===== src/rtl/pipeline_hazard_ctrl.sv =====
// pipeline_hazard_ctrl: stall/flush sequencer for load-use, mispredict, memory-wait freeze and debug halt.
module pipeline_hazard_ctrl #(
    parameter int TIMEOUT_CYCLES = 255,
    parameter int CNT_WIDTH = 32
) (
    input  logic                 clk,
    input  logic                 rst,
    input  logic [4:0]           id_rs1,
    input  logic [4:0]           id_rs2,
    input  logic                 id_uses_rs1,
    input  logic                 id_uses_rs2,
    input  logic [4:0]           ex_rd,
    input  logic                 ex_mem_read,
    input  logic                 ex_mispredict,
    input  logic                 dmem_req,
    input  logic                 dmem_ready,
    input  logic                 id_valid,
    input  logic                 ex_valid,
    input  logic                 mem_valid,
    input  logic                 wb_valid,
    input  logic                 halt_req,
    output logic                 pc_en,
    output logic                 if_id_en,
    output logic                 id_ex_en,
    output logic                 ex_mem_en,
    output logic                 mem_wb_en,
    output logic                 if_id_flush,
    output logic                 id_ex_flush,
    output logic                 mem_wb_flush,
    output logic                 halt_ack,
    output logic                 mem_timeout,
    output logic [CNT_WIDTH-1:0] stall_cycles,
    output logic [CNT_WIDTH-1:0] flush_count
);
    localparam int WW = $clog2(TIMEOUT_CYCLES + 1);
    typedef enum logic [1:0] {RUN, DRAIN, HALTED} state_t;
    state_t state_q, state_d;
    logic [WW-1:0] wait_q, wait_d;
    logic timeout_q, timeout_d, halt_ack_q, halt_ack_d;
    logic [CNT_WIDTH-1:0] stall_q, stall_d, flush_q, flush_d;
    logic freeze, load_use, mp_apply, pipe_empty;
    assign freeze = dmem_req && !dmem_ready;
    assign load_use = ex_mem_read && ex_rd != 5'd0 &&
                      ((id_uses_rs1 && id_rs1 == ex_rd) || (id_uses_rs2 && id_rs2 == ex_rd));
    // A mispredict seen during a freeze stays asserted by the frozen EX stage, so it is simply deferred
    assign mp_apply = !rst && state_q != HALTED && !freeze && ex_mispredict;
    assign pipe_empty = !(id_valid || ex_valid || mem_valid || wb_valid);
    always_ff @(posedge clk) begin
        if (rst) begin
            state_q    <= RUN;
            wait_q     <= '0;
            timeout_q  <= 1'b0;
            halt_ack_q <= 1'b0;
            stall_q    <= '0;
            flush_q    <= '0;
        end else begin
            state_q    <= state_d;
            wait_q     <= wait_d;
            timeout_q  <= timeout_d;
            halt_ack_q <= halt_ack_d;
            stall_q    <= stall_d;
            flush_q    <= flush_d;
        end
    end
    always_comb begin
        state_d = state_q;
        case (state_q)
            RUN:     state_d = halt_req ? DRAIN : RUN;
            DRAIN:   state_d = !halt_req ? RUN : (pipe_empty && !freeze) ? HALTED : DRAIN;
            HALTED:  state_d = halt_req ? HALTED : RUN;
            default: state_d = RUN;
        endcase
    end
    always_comb begin
        pc_en        = 1'b1;
        if_id_en     = 1'b1;
        id_ex_en     = 1'b1;
        ex_mem_en    = 1'b1;
        mem_wb_en    = 1'b1;
        if_id_flush  = 1'b0;
        id_ex_flush  = 1'b0;
        mem_wb_flush = 1'b0;
        if (rst) begin
            {pc_en, if_id_en, id_ex_en, ex_mem_en, mem_wb_en} = '0;
            {if_id_flush, id_ex_flush, mem_wb_flush} = '1;
        end else if (state_q == HALTED) begin
            {pc_en, if_id_en, id_ex_en, ex_mem_en, mem_wb_en} = '0;
        end else if (freeze) begin
            {pc_en, if_id_en, id_ex_en, ex_mem_en} = '0;
            mem_wb_flush = 1'b1;
        end else begin
            if (mp_apply) begin
                if_id_flush = 1'b1;
                id_ex_flush = 1'b1;
            end else if (load_use) begin
                pc_en       = 1'b0;
                if_id_en    = 1'b0;
                id_ex_flush = 1'b1;
            end
            // While draining only bubbles enter IF/ID; a held load-use ID instruction is kept
            if (state_q == DRAIN) begin
                pc_en       = mp_apply;
                if_id_flush = if_id_en;
            end
        end
    end
    always_comb begin
        halt_ack_d = state_d == HALTED;
        wait_d     = !freeze ? '0 : (wait_q == WW'(TIMEOUT_CYCLES)) ? wait_q : wait_q + WW'(1);
        timeout_d  = timeout_q || (freeze && wait_q == WW'(TIMEOUT_CYCLES - 1));
        stall_d    = (!pc_en && state_q != HALTED && stall_q != '1) ? stall_q + CNT_WIDTH'(1) : stall_q;
        flush_d    = (mp_apply && flush_q != '1) ? flush_q + CNT_WIDTH'(1) : flush_q;
    end
    assign halt_ack     = halt_ack_q;
    assign mem_timeout  = timeout_q;
    assign stall_cycles = stall_q;
    assign flush_count  = flush_q;
endmodule


===== config.mk =====
export PLATFORM = asap7
export DESIGN_NAME = pipeline_hazard_ctrl
export DESIGN_NICKNAME = d
export VERILOG_FILES = /design/src/rtl/pipeline_hazard_ctrl.sv
export SDC_FILE = /design/constraint.sdc
export NUM_CORES = 1
export LEC_CHECK = 0
export BUFFER_PORTS_ARGS = -buffer_cell BUFx4_ASAP7_75t_R
export CORE_ASPECT_RATIO = 0.7
export CORE_UTILIZATION = 35
export CORNER = BC
export DETAILED_ROUTE_END_ITERATION = 8
export GPL_TIMING_DRIVEN = 0
export SLEW_MARGIN = 30
export SYNTH_ARGS = -nofsm -noshare
export SYNTH_HDL_FRONTEND = slang
export SYNTH_SLANG_ARGS = --single-unit

===== constraint.sdc =====
# times in ps, capacitances in fF
create_clock -name clk -period 750 [get_ports clk]
set_input_delay 37.5 -clock clk [delete_from_list [all_inputs] [get_ports clk]]
set_output_delay 37.5 -clock clk [all_outputs]
set_load 2 [all_outputs]

===== asap7_excerpts/config.mk =====
# Some lines of asap7/config.mk
# A value set with ?= is a default, which the design's own settings replace.
export DONT_USE_CELLS          = *x1p*_ASAP7* *xp*_ASAP7*
export DONT_USE_CELLS          += SDF* ICG*
export IO_PLACER_H             ?= M4
export IO_PLACER_V             ?= M5
export PLACE_DENSITY ?= 0.60
export MIN_ROUTING_LAYER       ?= M2
export MIN_CLK_ROUTING_LAYER   ?= M4
export MAX_ROUTING_LAYER       ?= M7

===== asap7_excerpts/tech.lef =====
# Some lines of asap7/lef/asap7_tech_1x_201209.lef
LAYER M2
  TYPE ROUTING ;
  DIRECTION HORIZONTAL ;
  WIDTH 0.018 ;
  PITCH 0.045 0.036 ;
END M2
LAYER M3
  TYPE ROUTING ;
  DIRECTION VERTICAL ;
  PITCH 0.036 ;
  WIDTH 0.018 ;
END M3
LAYER M4
  TYPE ROUTING ;
  DIRECTION HORIZONTAL ;
  PITCH 0.048 ;
  WIDTH 0.024 ;
END M4
LAYER M5
  TYPE ROUTING ;
  DIRECTION VERTICAL ;
  PITCH 0.048 ;
  WIDTH 0.024 ;
END M5
LAYER M6
  TYPE ROUTING ;
  DIRECTION HORIZONTAL ;
  PITCH 0.064 ;
  WIDTH 0.032 ;
END M6
LAYER M7
  TYPE ROUTING ;
  DIRECTION VERTICAL ;
  PITCH 0.064 ;
  WIDTH 0.032 ;
  TYPE ROUTING ;
  DIRECTION VERTICAL ;
END M7
# Some lines of asap7/lef/asap7sc7p5t_28_R_1x_220121a.lef
SITE asap7sc7p5t
  CLASS CORE ;
  SIZE 0.054 BY 0.270 ;
END asap7sc7p5t

===== asap7_excerpts/setRC.tcl =====
# Some lines of asap7/setRC.tcl
# kohm/um and fF/um, for estimates until the routed wires are extracted.
set_layer_rc -layer M2 -resistance 4.62311E-02 -capacitance 1.84542E-01
set_layer_rc -layer M3 -resistance 3.63251E-02 -capacitance 1.53955E-01
set_layer_rc -layer M4 -resistance 2.03083E-02 -capacitance 1.89434E-01
set_layer_rc -layer M5 -resistance 1.93005E-02 -capacitance 1.71593E-01
set_layer_rc -layer M6 -resistance 1.18619E-02 -capacitance 1.76146E-01
set_layer_rc -layer M7 -resistance 1.25311E-02 -capacitance 1.47030E-01
set_wire_rc -signal -resistance 3.23151E-02 -capacitance 1.73323E-01
set_wire_rc -clock -resistance 5.13971E-02 -capacitance 1.44549E-01

===== asap7_excerpts/cells.lib =====
/* Excerpt of the cell library that the flow read, with its values unchanged. Cells: for some kinds
   of gate, the type with the most instances after synthesis of run 1. Some cells of the worst setup
   path after layout of run 1 are included. Some of that path's arcs have their delay table, with
   only the index points near the path's slews and loads. Of an arc's conditions, only those that
   set its delay on the path are kept. The other tables are samples, cut to their first index
   points. Units and nominal conditions, the same in each file, are given once. Other cells,
   attributes and tables are omitted. */
/* asap7/lib/NLDM/asap7sc7p5t_INVBUF_RVT_FF_nldm_220122.lib.gz */
library (asap7sc7p5t_INVBUF_RVT_FF_nldm_211120) {
  delay_model : table_lookup;
  capacitive_load_unit (1,ff);
  leakage_power_unit : "1pW";
  time_unit : "1ps";
  voltage_unit : "1V";
  input_threshold_pct_fall : 50;
  input_threshold_pct_rise : 50;
  nom_temperature : 0;
  nom_voltage : 0.77;
  output_threshold_pct_fall : 50;
  output_threshold_pct_rise : 50;
  slew_lower_threshold_pct_fall : 10;
  slew_lower_threshold_pct_rise : 10;
  slew_upper_threshold_pct_fall : 90;
  slew_upper_threshold_pct_rise : 90;
  operating_conditions (PVT_0P77V_0C) {
    process : 1;
    temperature : 0;
    voltage : 0.77;
  }
  lu_table_template (delay_template_7x7_x1) {
    variable_1 : input_net_transition;
    variable_2 : total_output_net_capacitance;
  }
  cell (BUFx3_ASAP7_75t_R) {
    area : 0.08748;
    pin (Y) {
      direction : output;
      function : "A";
      timing () {
        related_pin : "A";
        timing_sense : positive_unate;
        timing_type : combinational;
        cell_rise (delay_template_7x7_x1) {
          index_1 ("10, 20, 40");
          index_2 ("2.88, 5.76, 11.52");
          values ( \
            "14.7776, 17.6644, 22.9715", \
            "17.495, 20.3944, 25.6585", \
            "21.1285, 24.0605, 29.4169" \
          );
        }
      }
    }
    pin (A) {
      direction : input;
      capacitance : 0.693513;
      rise_capacitance : 0.693366;
      fall_capacitance : 0.693513;
    }
  }
  cell (INVx1_ASAP7_75t_R) {
    area : 0.04374;
    leakage_power () {
      value : 32.6162;
    }
    pin (Y) {
      direction : output;
      function : "!A";
    }
    pin (A) {
      direction : input;
      capacitance : 0.683716;
      rise_capacitance : 0.683678;
      fall_capacitance : 0.683716;
    }
  }
}
/* asap7/lib/NLDM/asap7sc7p5t_OA_RVT_FF_nldm_211120.lib.gz */
library (asap7sc7p5t_OA_RVT_FF_nldm_211120) {
  lu_table_template (delay_template_7x7_x1) {
    variable_1 : input_net_transition;
    variable_2 : total_output_net_capacitance;
  }
  cell (OA211x2_ASAP7_75t_R) {
    area : 0.11664;
    pin (Y) {
      direction : output;
      function : "(A1 * B * C) + (A2 * B * C)";
      timing () {
        related_pin : "B";
        timing_sense : positive_unate;
        timing_type : combinational;
        when : "(A1 * A2 * C)";
        cell_fall (delay_template_7x7_x1) {
          index_1 ("5, 10");
          index_2 ("1.44, 2.88, 5.76");
          values ( \
            "25.5709, 28.4498, 33.0229", \
            "27.1545, 30.0301, 34.6137" \
          );
        }
      }
    }
    pin (A1) {
      direction : input;
      capacitance : 0.541166;
      rise_capacitance : 0.536639;
      fall_capacitance : 0.541166;
    }
    pin (A2) {
      direction : input;
      capacitance : 0.570419;
      rise_capacitance : 0.570067;
      fall_capacitance : 0.570419;
    }
    pin (B) {
      direction : input;
      capacitance : 0.437017;
      rise_capacitance : 0.437017;
      fall_capacitance : 0.430291;
    }
    pin (C) {
      direction : input;
      capacitance : 0.447261;
      rise_capacitance : 0.447261;
      fall_capacitance : 0.439142;
    }
  }
  cell (OAI21x1_ASAP7_75t_R) {
    area : 0.11664;
    leakage_power () {
      value : 91.5746;
    }
    pin (Y) {
      direction : output;
      function : "(!A1 * !A2) + (!B)";
    }
    pin (A1) {
      direction : input;
      capacitance : 1.23921;
      rise_capacitance : 1.23921;
      fall_capacitance : 1.22492;
    }
    pin (A2) {
      direction : input;
      capacitance : 1.07892;
      rise_capacitance : 1.07761;
      fall_capacitance : 1.07892;
    }
    pin (B) {
      direction : input;
      capacitance : 1.37889;
      rise_capacitance : 1.37827;
      fall_capacitance : 1.37889;
    }
  }
}
/* asap7/lib/NLDM/asap7sc7p5t_SIMPLE_RVT_FF_nldm_211120.lib.gz */
library (asap7sc7p5t_SIMPLE_RVT_FF_nldm_250407) {
  lu_table_template (delay_template_7x7) {
    variable_1 : input_net_transition;
    variable_2 : total_output_net_capacitance;
  }
  cell (NOR3x1_ASAP7_75t_R) {
    area : 0.16038;
    pin (Y) {
      direction : output;
      function : "(!A * !B * !C)";
      timing () {
        related_pin : "C";
        timing_sense : negative_unate;
        timing_type : combinational;
        cell_fall (delay_template_7x7) {
          index_1 ("10, 20, 40");
          index_2 ("1.44, 2.88, 5.76");
          values ( \
            "12.8397, 16.4296, 23.3485", \
            "15.9371, 19.5794, 26.5266", \
            "20.7894, 25.2913, 32.9213" \
          );
        }
      }
    }
    pin (A) {
      direction : input;
      capacitance : 1.43523;
      rise_capacitance : 1.43523;
      fall_capacitance : 1.43052;
    }
    pin (B) {
      direction : input;
      capacitance : 1.39649;
      rise_capacitance : 1.34722;
      fall_capacitance : 1.39649;
    }
    pin (C) {
      direction : input;
      capacitance : 1.3572;
      rise_capacitance : 1.30257;
      fall_capacitance : 1.3572;
    }
  }
  cell (OR3x1_ASAP7_75t_R) {
    area : 0.08748;
    cell_leakage_power : 72.8067;
    leakage_power () {
      value : 72.8067;
    }
    pin (Y) {
      direction : output;
      function : "(A) + (B) + (C)";
    }
    pin (A) {
      direction : input;
      capacitance : 0.653695;
      rise_capacitance : 0.653695;
      fall_capacitance : 0.652467;
    }
    pin (B) {
      direction : input;
      capacitance : 0.613187;
      rise_capacitance : 0.60146;
      fall_capacitance : 0.613187;
    }
    pin (C) {
      direction : input;
      capacitance : 0.646268;
      rise_capacitance : 0.633163;
      fall_capacitance : 0.646268;
    }
  }
  cell (OR4x1_ASAP7_75t_R) {
    area : 0.10206;
    pin (Y) {
      direction : output;
      function : "(A) + (B) + (C) + (D)";
      timing () {
        related_pin : "B";
        timing_sense : positive_unate;
        timing_type : combinational;
        cell_fall (delay_template_7x7) {
          index_1 ("10, 20, 40");
          index_2 ("1.44, 2.88, 5.76");
          values ( \
            "27.5613, 32.2623, 40.1823", \
            "29.6945, 34.3977, 42.3257", \
            "33.656, 38.4304, 46.4657" \
          );
        }
      }
    }
    pin (A) {
      direction : input;
      capacitance : 0.65693;
      rise_capacitance : 0.65693;
      fall_capacitance : 0.65538;
    }
    pin (B) {
      direction : input;
      capacitance : 0.613645;
      rise_capacitance : 0.602144;
      fall_capacitance : 0.613645;
    }
    pin (C) {
      direction : input;
      capacitance : 0.612334;
      rise_capacitance : 0.599666;
      fall_capacitance : 0.612334;
    }
    pin (D) {
      direction : input;
      capacitance : 0.630443;
      rise_capacitance : 0.61667;
      fall_capacitance : 0.630443;
    }
  }
}
/* asap7/lib/NLDM/asap7sc7p5t_SEQ_RVT_FF_nldm_220123.lib */
library (asap7sc7p5t_SEQ_RVT_FF_nldm_220123) {
  power_lut_template (passive_power_template_7x1) {
    variable_1 : input_transition_time;
  }
  cell (DFFHQNx1_ASAP7_75t_R) {
    area : 0.2916;
    leakage_power () {
      value : 150.698;
    }
    pin (QN) {
      direction : output;
      function : "IQN";
    }
    pin (CLK) {
      direction : input;
      capacitance : 0.52201;
      rise_capacitance : 0.517449;
      fall_capacitance : 0.52201;
      internal_power () {
        when : "(!D * !QN)";
        fall_power (passive_power_template_7x1) {
          index_1 ("5, 10");
          values ( \
            "0.729938, 0.724046" \
          );
        }
      }
    }
    pin (D) {
      direction : input;
      capacitance : 0.62135;
      rise_capacitance : 0.62135;
      fall_capacitance : 0.619256;
    }
    ff (IQN,IQNN) {
      clocked_on : "CLK";
      next_state : "!D";
    }
  }
}

Word level (Yosys, flattened, before mapping)

Index checks and enable logic that the tools add are counted.

Bits in read-only memories: 0
Input bits: 28
Memories kept: 0
Memory bits (writable): 0
Logic and storage cells: 78
Register bits after elaboration: 76
Bits in latches: 0

Order comparisons: 0
Shift-type cells: 0
Bitwise gates (word level): 1
Equal/unequal tests: 10
Div/mod/pow operators: 0
$add $sub $neg: 3
Reduce and logical (&&, ||, !) cells: 26
Mux-type cells: 32
Multiply operators: 0

Operators by type and width:

| operator                                                         | count |
|---|---|
| 32-bit by 1-bit adder with 32-bit output (second input constant) | 2 |
| 32-bit != test (second input constant)                           | 2 |
| 1-bit 2-to-1 mux                                                 | 28 |
| 8-bit == test (second input constant)                            | 2 |
| 1-bit logical AND                                                | 13 |
| 5-bit == test                                                    | 2 |
| 8-bit by 1-bit adder with 8-bit output (second input constant)   | 1 |
| 2-bit 2-to-1 mux                                                 | 3 |
| 2-bit one-hot mux with 3 select lines                            | 1 |
| 1-bit zero test                                                  | 5 |
| 1-bit logical OR                                                 | 5 |
| 5-bit nonzero test                                               | 1 |
| 2-bit == test (second input constant)                            | 2 |
| 2-bit by 1-bit == test with 1-bit output (second input constant) | 1 |
| 2-bit zero test                                                  | 1 |
| 2-bit != test (second input constant)                            | 1 |
| 2-bit OR reduction                                               | 1 |
| 1-bit inverter                                                   | 1 |

Depth between registers and ports, before layout

Gate-level depths: netlist of run 1.

Word-level depth: 13
Gate-level depth with buffers: 9
Mapped depth without buffers: 7

Least setup slack after synthesis of run 1

Ideal clock, no wire load.

Path type: flip-flop to flip-flop
Start: register flush_q[18], in the netlist flush_count[18]
End: register flush_q[25], in the netlist flush_count[25]
Path slack: 482.1 ps
Cell stages (with the launch flop): 10
Setup time: 10.1 ps
Arrival time: 257.8 ps
Cell sequence: DFFHQNx1 -> OR4x2 -> OR5x1 -> OR3x2 -> OAI21x1 -> OR3x1 -> BUFx6f -> BUFx12f -> OAI21x1 -> OA211x2

Word-level cells in the longest chain between the ends: 2

RTL lines:

| element                                                                                          | RTL line | RTL |
|---|---|---|
| from (decl)                                                                                      | 40       | `logic [CNT_WIDTH-1:0] stall_q, stall_d, flush_q, flush_d;` |
| from (signal assigned)                                                                           | 62       | `flush_q <= flush_d;` |
| parallel branches: the longest is 2 deep, another holds 32-bit by 1-bit adder with 32-bit output | -        |  |

Parallel ways; which one is timed is not known.
A chain may end at the register's enable or synchronous reset.

Worst setup path in the final report of run 1

Start: register stall_q[0], in the netlist stall_cycles[0]
End: register stall_q[26], in the netlist stall_cycles[26]

Word-level cells in the longest chain between the ends: 2

RTL lines:

| element                                                                                          | RTL line | RTL |
|---|---|---|
| from (decl)                                                                                      | 40       |  |
| from (signal assigned)                                                                           | 61       | `stall_q <= stall_d;` |
| parallel branches: the longest is 2 deep, another holds 32-bit by 1-bit adder with 32-bit output | -        |  |

Parallel ways; which one is timed is not known.

The excerpt's cells in the synthesized netlist of run 1

Cells by type:

| library cell     | count | area (um2) |
|---|---|---|
| INVx1            | 78    | 3.412 |
| DFFHQNx1         | 75    | 21.870 |
| OR3x1            | 31    | 2.712 |
| OR4x1            | 30    | 3.062 |
| OAI21x1          | 27    | 3.149 |
| OA211x2          | 19    | 2.216 |
| NOR3x1           | 5     | 0.802 |
| BUFx3            | 3     | 0.262 |
| other types (28) | 203   | 22.337 |
| all cells        | 471   | 59.822 |

Cell delays on the worst setup path of the routed design of run 1

With extracted wires. A load is pins plus wire; the timer also models wire resistance, so a delay can differ from the table's value at that load.

Path type: flip-flop to flip-flop
Clock arrival at the launching flip-flop: 48.4 ps

Arc by arc:

| library cell | timing arc | edge in and out | input wire delay (ps) | input transition (ps) | load capacitance (fF) | arc delay (ps) | arrival at the output (ps) |
|---|---|---|---|---|---|---|---|
| DFFHQNx1     | CLK->QN    | rise->fall      | 0.0                   | 19.4                  | 5.08                  | 52.2           | 100.6 |
| OR4x1        | A->Y       | fall->fall      | 0.3                   | 36.8                  | 5.16                  | 43.0           | 143.8 |
| OR4x1        | B->Y       | fall->fall      | 1.2                   | 34.2                  | 5.37                  | 43.5           | 188.5 |
| OR3x1        | A->Y       | fall->fall      | 1.4                   | 35.2                  | 4.39                  | 35.9           | 225.8 |
| NOR3x1       | C->Y       | fall->rise      | 0.9                   | 28.5                  | 3.63                  | 20.5           | 247.1 |
| BUFx3        | A->Y       | rise->rise      | 0.5                   | 33.4                  | 10.55                 | 26.9           | 274.6 |
| NOR3x1       | C->Y       | rise->fall      | 1.2                   | 25.8                  | 1.87                  | 18.5           | 294.2 |
| AO21x1       | A2->Y      | fall->fall      | 0.1                   | 20.6                  | 0.63                  | 17.3           | 311.7 |
| OA211x2      | B->Y       | fall->fall      | 0.1                   | 7.5                   | 0.68                  | 24.8           | 336.6 |

Arrival time: 336.6 ps
Data required time: 797.8 ps
Path slack: 461.2 ps

==> results.json, run 1 <==
{
  "required_ps": 798,
  "area_growth_pct": 25.5,
  "core_um2": 168,
  "pin_count": 102,
  "grt_pass1_vias": 4368,
  "htreeDepth": 3,
  "cts_setup_buffers": 0,
  "initial_utilization_pct": 35.6,
  "viasPerCell": 6.96,
  "gp_congestion": 0.549,
  "multi_input_area_um2": 32.6,
  "rsz0062_at_grt": "no",
  "hold_class": "in -> reg",
  "critical_path.top_delay_family": "simple AND/OR/NAND/NOR gates",
  "setup_viol": 0,
  "avgSynthCellArea_um2": 0.127,
  "seq_area_um2": 21.9,
  "synth_ff_type": "DFFHQNx1",
  "finalMaxSlewViolations": 0,
  "ir_drop_mv": 1.44,
  "clk_pin_slew_ps": 19,
  "worst_pin_slew_ps": 68.1,
  "utilization_pct": 44.7,
  "grt_overflow": 0,
  "synth_xor_xnor_area_share_pct": 4.56,
  "async_flop_share_pct": 0,
  "cp.arrival_ps": 337,
  "grt_use_m4_pct": 4.64,
  "endpoint_kind": "register",
  "yosys.area_share.simple_pct": 28.7,
  "period_share_pct": 38.5,
  "tns_ps": 0,
  "fillers": 869,
  "grt_pass1_wl_mm": 2.14,
  "crit_chain": "OR4x1, OR4x1, OR3x1, NOR3x1, BUFx3, NOR3x1, AO21x1, OA211x2",
  "final_net_count": 610,
  "synth_fa_ha_area_share_pct": 0,
  "slew_headroom_pct": 78.7,
  "die-width_um": 17.6,
  "antenna_left": 0,
  "fmaxAchievable_ghz": 3.46,
  "use_m3_pct": 12.8,
  "status": "complete, no violations",
  "drt_iter0_drc": 126,
  "ys_types": 36,
  "ctsResizeCount": 0,
  "wl_mm": 1.37,
  "ys_seq_area_share_pct": 36.6,
  "crit_type": "reg -> reg",
  "synth_area_um2": 59.8,
  "slowest_delay_ps": 52,
  "start_kind": "register",
  "hpwl_mm": 1.06,
  "die_y_um": 12.9,
  "drc": 0,
  "synth_comb_area_leader": "simple AND/OR/NAND/NOR gates",
  "cts_num_sinks": 75,
  "fin_skew_ps": 3.52,
  "m2_usage_pct": 17.7,
  "track_usage_pct": 7.43,
  "leakage_nw": 50.6,
  "netlist_instances": 471,
  "hold_viol": 0,
  "cts_tree": "done",
  "critPathMaxFanout": 10,
  "antenna_cells": 0,
  "die_area_um2": 228,
  "cts_root_buf": "BUFx4",
  "cts_hold_buffers": 0,
  "top_usage_layer": "M2",
  "cts_made_buffers": 9,
  "synth_compound_area_share_pct": 21.3,
  "rows": 40,
  "grt_max_degree": 14,
  "ys_ff_latch": 75,
  "maxCapViolCount": 0,
  "p_per_area_nw_per_um2": 4380,
  "drive_above_1_share_pct": 39.4,
  "vias": 4644,
  "crit_buf_inv": 1,
  "port-buffer-count": 100,
  "crit_slowest_cell": "DFFHQNx1",
  "clockBufferDepth": 2,
  "first_pass_iters": 3,
  "wl_per_cell_um": 2.06,
  "clock_latency_ps": 49,
  "synthesis.nets": 499,
  "ys_warn_count": 1,
  "fin_crit_ps": 289
}
## worst paths after layout
kind	cells past startpoint	start	slack [ps]	end
setup / recovery	8	stall_cycles[0]	461	stall_cycles[26]
hold / removal	2	halt_req	3	state_q[1]
setup reg to reg	8	stall_cycles[0]	461	stall_cycles[26]
hold reg to reg	1	mem_timeout	37	mem_timeout
## cell usage after synthesis (9+ instances only)
cell type / number / share of area [%]
AND2x2: 13 / 1.9
AND3x1: 26 / 3.8
AO21x1: 13 / 1.9
AOI211x1: 10 / 2.9
AOI21x1: 12 / 2.3
BUFx2: 12 / 1.5
DFFHQNx1: 75 / 37
INVx1: 78 / 5.7
NAND2x1: 21 / 3.1
NOR2x1: 15 / 2.2
OA211x2: 19 / 3.7
OA21x2: 13 / 2.2
OAI21x1: 27 / 5.3
OR3x1: 31 / 4.5
OR3x4: 9 / 2.0
OR4x1: 30 / 5.1
XNOR2x2: 16 / 4.3
## cell type report
cell class              count  area share, %
multi-input cells         298           43.4
flip-flops and latches     75           29.1
repair buffers            100           13.6
inverters                  79           4.66
clock buffers              14           3.11
well taps                  80           3.11
plain buffers              19           2.45
clock inverters             2          0.524
## metal layers
layer  share of wire (%)  routed length, um
M7                     0                  0
M6                     0                  0
M4                    12                164
M5                   2.5                 34
M3                    42                575
M2                    44                600
## placed cells by master (no fill, tap or decap), types with 9 or more instances in the layout
master    count
AND2x2       13
AND3x1       26
AO21x1       13
AOI211x1     10
AOI21x1      12
BUFx2        13
BUFx4       109
DFFHQNx1     75
INVx1        78
NAND2x1      21
NOR2x1       15
OA211x2      19
OA21x2       13
OAI21x1      27
OR3x1        31
OR3x4         9
OR4x1        30
XNOR2x2      16
## cells by family (layout without fill, tap and decap cells)
logic type             count (synthesis)  in the layout
AND/OR/NAND/NOR                      177            177
buffers and inverters                 98            214
AO/OA/AOI/OAI                        104            104
flip-flops                            75             75
XOR/XNOR                              17             17
## metrics by stage
step | setup slack, ps | power (mW) | hold WS (ps) | cell area (um2) | std cells
finish | 461 | 0.329 | 3.37 | 75.1 | 667
floorplan | 482 | 0.178 | 35.3 | 59.8 | 471
CTS | 465 | 0.331 | 1.15 | 75.1 | 667
detailed placement | 461 | 0.191 | 37.0 | 72.4 | 651
global placement | 463 | 0.190 | 36.7 | 72.4 | 651
global route | 454 | 0.337 | 0.0765 | 75.1 | 667
## sequential cells by signal, indices dropped and copies added (netlist names)
signal        cells
state_q           2
stall_cycles     32
mem_timeout       1
flush_count      32
wait_q            8
## where the power goes
| part | total (mW) | internal, mW | switching (mW) | leakage [nW] |
|---|---|---|---|---|
| clock | 0.144 | 0.0855 | 0.0588 | 2.24 |
| combinational | 0.0320 | 0.0166 | 0.0153 | 36.0 |
| sequential | 0.153 | 0.151 | 0.00153 | 12.4 |
(Power assumes the default switching activity.)
==> inputs of run 2 (changes only) <==
Settings changed: ABC_AREA set to 1.
Clock period 750 ps to 245 ps, I/O delays scaled along.
==> run 2 against run 1 <==
Critical endpoint is now stall_cycles[5]. Synthesized cell count rose by 31%. Die area rose by 21%. Clock skew fell by 0.75 ps. Wire length rose by 16%. Cell count rose by 28%. Non-clock buffer count rose by 30. Count of clock-buffer cells in the layout rose by 2. Area after synthesis rose by 24%. Combinational power rose to 6.1 times the previous value. Total power rose to 3.1 times the previous value.
==> results.json, run 2 <==
{
  "drt_iter0_drc": 84,
  "crit_top_cell": "NOR2x2",
  "clkPwrFrac_pct": 33.5,
  "crit_chain": "NOR2x2, NAND2x2, NOR2x2, NAND2x2, NOR2x2, NAND3x1, OAI21x1, AOI21x1, BUFx6f, NAND2x1, AOI21x1",
  "ir_drop_mv": 3.03,
  "area_growth_pct": 23.7,
  "die_area_um2": 275,
  "switching_share_pct": 26.9,
  "endpoint_kind": "register",
  "first_pass_iters": 3,
  "gp_congestion": 0.540,
  "cp.arrival_ps": 272,
  "grt_pass1_wl_mm": 2.52,
  "cts_made_buffers": 9,
  "status": "complete, no violations",
  "fmaxAchievable_ghz": 4.26,
  "synth_xor_xnor_area_share_pct": 8.87,
  "synth_fa_ha_area_share_pct": 0,
  "fin_ws_ps": 10.4,
  "finalMaxSlewViolations": 0,
  "synthTopCellsByArea": "DFFHQNx1, NOR2x1, NAND2x1",
  "crit_slowest_cell": "DFFHQNx1",
  "pin_count": 102,
  "drc": 0,
  "core_um2": 206,
  "slowest_delay_ps": 49,
  "p_per_area_nw_per_um2": 11100,
  "cts_num_sinks": 75,
  "finalPower_mw": 1.02,
  "wl_m4_um": 135,
  "netlist_instances": 619,
  "wl_m2_um": 730,
  "grt_pass1_vias": 5195,
  "p_int_mw": 0.747,
  "hold_viol": 0,
  "synth_ff_type": "DFFHQNx1",
  "maxCapViolCount": 0,
  "ys_types": 31,
  "layout_common_cells": "BUFx4, NOR2x1, INVx1, NAND2x1, DFFHQNx1",
  "fin_crit_ps": 235,
  "setup_viol": 0,
  "hpwl_mm": 1.28,
  "vias": 5341,
  "r2r_slack_ps": 10,
  "synthesis.nets": 647,
  "rsz0062_at_grt": "yes",
  "synth_top_cell_by_area": "DFFHQNx1",
  "synth_compound_area_share_pct": 18.9,
  "synth_comb_area_leader": "simple AND/OR/NAND/NOR gates",
  "synth_common_cells": "NOR2x1, INVx1, DFFHQNx1, NAND2x1, AOI21x1",
  "yosysMostFrequentCell": "NOR2x1",
  "viasPerCell": 6.26,
  "antenna_left": 0,
  "cts_root_buf": "BUFx4",
  "dp_cells": 807,
  "leakage_nw": 60.5,
  "antenna_cells": 0,
  "clk_pin_slew_ps": 18,
  "worst_pin_slew_ps": 58.0,
  "ys_warn_count": 1,
  "track_usage_pct": 7.23,
  "power_frac_seq_pct": 47.3,
  "fillers": 1068,
  "crit_type": "reg -> reg",
  "synth_top_area_share_pct": 29.5,
  "yosys.area_share.simple_pct": 34.2,
  "pre_cts_ws_ps": -7.56,
  "start_kind": "register",
  "synth_area_um2": 74.1,
  "rows": 44,
  "final_cells": 853,
  "async_flop_share_pct": 0,
  "drive_above_1_share_pct": 34.5,
  "fin_skew_ps": 2.77,
  "slew_headroom_pct": 81.9,
  "initial_utilization_pct": 36.0,
  "ys_seq_area_share_pct": 29.5,
  "clock_latency_ps": 48,
  "switchingPower_mw": 0.275,
  "period_share_pct": 95.8,
  "clockBufferDepth": 2,
  "wl_m3_um": 677,
  "die-width_um": 19.4,
  "hold_class": "in -> reg",
  "layout_commonest_cell": "BUFx4",
  "htreeDepth": 3,
  "avgSynthCellArea_um2": 0.120,
  "port-buffer-count": 100,
  "combPwrFrac_pct": 19.2,
  "final_net_count": 788,
  "required_ps": 283,
  "die_y_um": 14.2,
  "grt_overflow": 0,
  "wl_per_cell_um": 1.87,
  "cts_tree": "done",
  "grt_max_degree": 12,
  "critPathMaxFanout": 10,
  "ys_ff_latch": 75,
  "wl_mm": 1.59
}
## run 2: changes by cell type after synthesis, sizes merged, moves of 5 or more
cell and delta:
NOR2 +92, OR2 -9, AND3 +7, INV +22, XOR2 +39, OA211 -18
NAND2 +62, AOI21 +36, OR3 -42, AO21 -5, OAI21 +18, XNOR2 -15
OR4 -32, NAND3 +9
## run 2: final timing paths
check                        from               to  cells past startpoint
hold reg to reg         wait_q[7]        wait_q[6]                      1
setup reg to reg  stall_cycles[1]  stall_cycles[5]                     11
hold / removal                rst  flush_count[24]                      4
setup / recovery  stall_cycles[1]  stall_cycles[5]                     11
## run 2: area by class of cell
class	count	area, um2	share of cell area, %
plain buffers	19	2.01	2.19
clock buffers	16	1.84	2.00
inverters	101	4.56	4.98
multi-input cells	424	46.0	50.2
flip-flops and latches	75	21.9	23.9
well taps	88	2.57	2.80
repair buffers	130	12.8	13.9
## run 2: critical path: cells and delay by family (launching register included)
kind / cells / cell delay, ps
and+or+nand+nor: 7 / 94
AOI/OAI and AO/OA: 3 / 52
DFF: 1 / 49
buffers and inverters: 1 / 23
## run 2: cell families after synthesis
group / count (synthesis)
AND/OR/NAND/NOR: 263
XOR/XNOR: 41
flip-flops: 75
AO/OA/AOI/OAI: 120
buffers and inverters: 120
## run 2: through the flow
stage | instance area (um2) | hold slack, ps | setup TNS [ps] | utilization, %
2_1_floorplan | 74.1 | 12.3 | 0 | -
3_3_place_gp | 86.9 | 30.8 | -122 | 42.2
3_5_place_dp | 86.9 | 31.0 | -149 | 42.2
4_1_cts | 89.5 | 0.896 | -0.624 | 43.5
5_1_grt | 91.7 | 0.392 | -4.49 | 44.5
6_report | 91.7 | 2.59 | 0 | 44.5
## run 2: metal layers
metal,part of all wire (%),GRT usage [%]
M5,3.1,2.12
M2,46,17.2
M3,42,12.8
M6,0,0
M4,8.5,3.23
M7,0,0
## run 2: timing repair
action                                  in CTS  in global routing
setup buffers                                2                 21
endpoints found under the setup margin      36                 37
gates cloned                                 0                  2
hold buffers                                 5                  0
hold endpoints to repair                     5                  0
pin swaps                                    1                  5
resized for setup                            9                 10
## run 2: power groups by stage
stage	Clock, mW	Sequential (mW)	Combinational (mW)
after floorplan	0	0.501	0.129
after global placement	0	0.502	0.181
after detailed placement	0	0.502	0.183
after CTS	0.348	0.485	0.188
after global routing	0.362	0.483	0.205
final	0.343	0.483	0.196
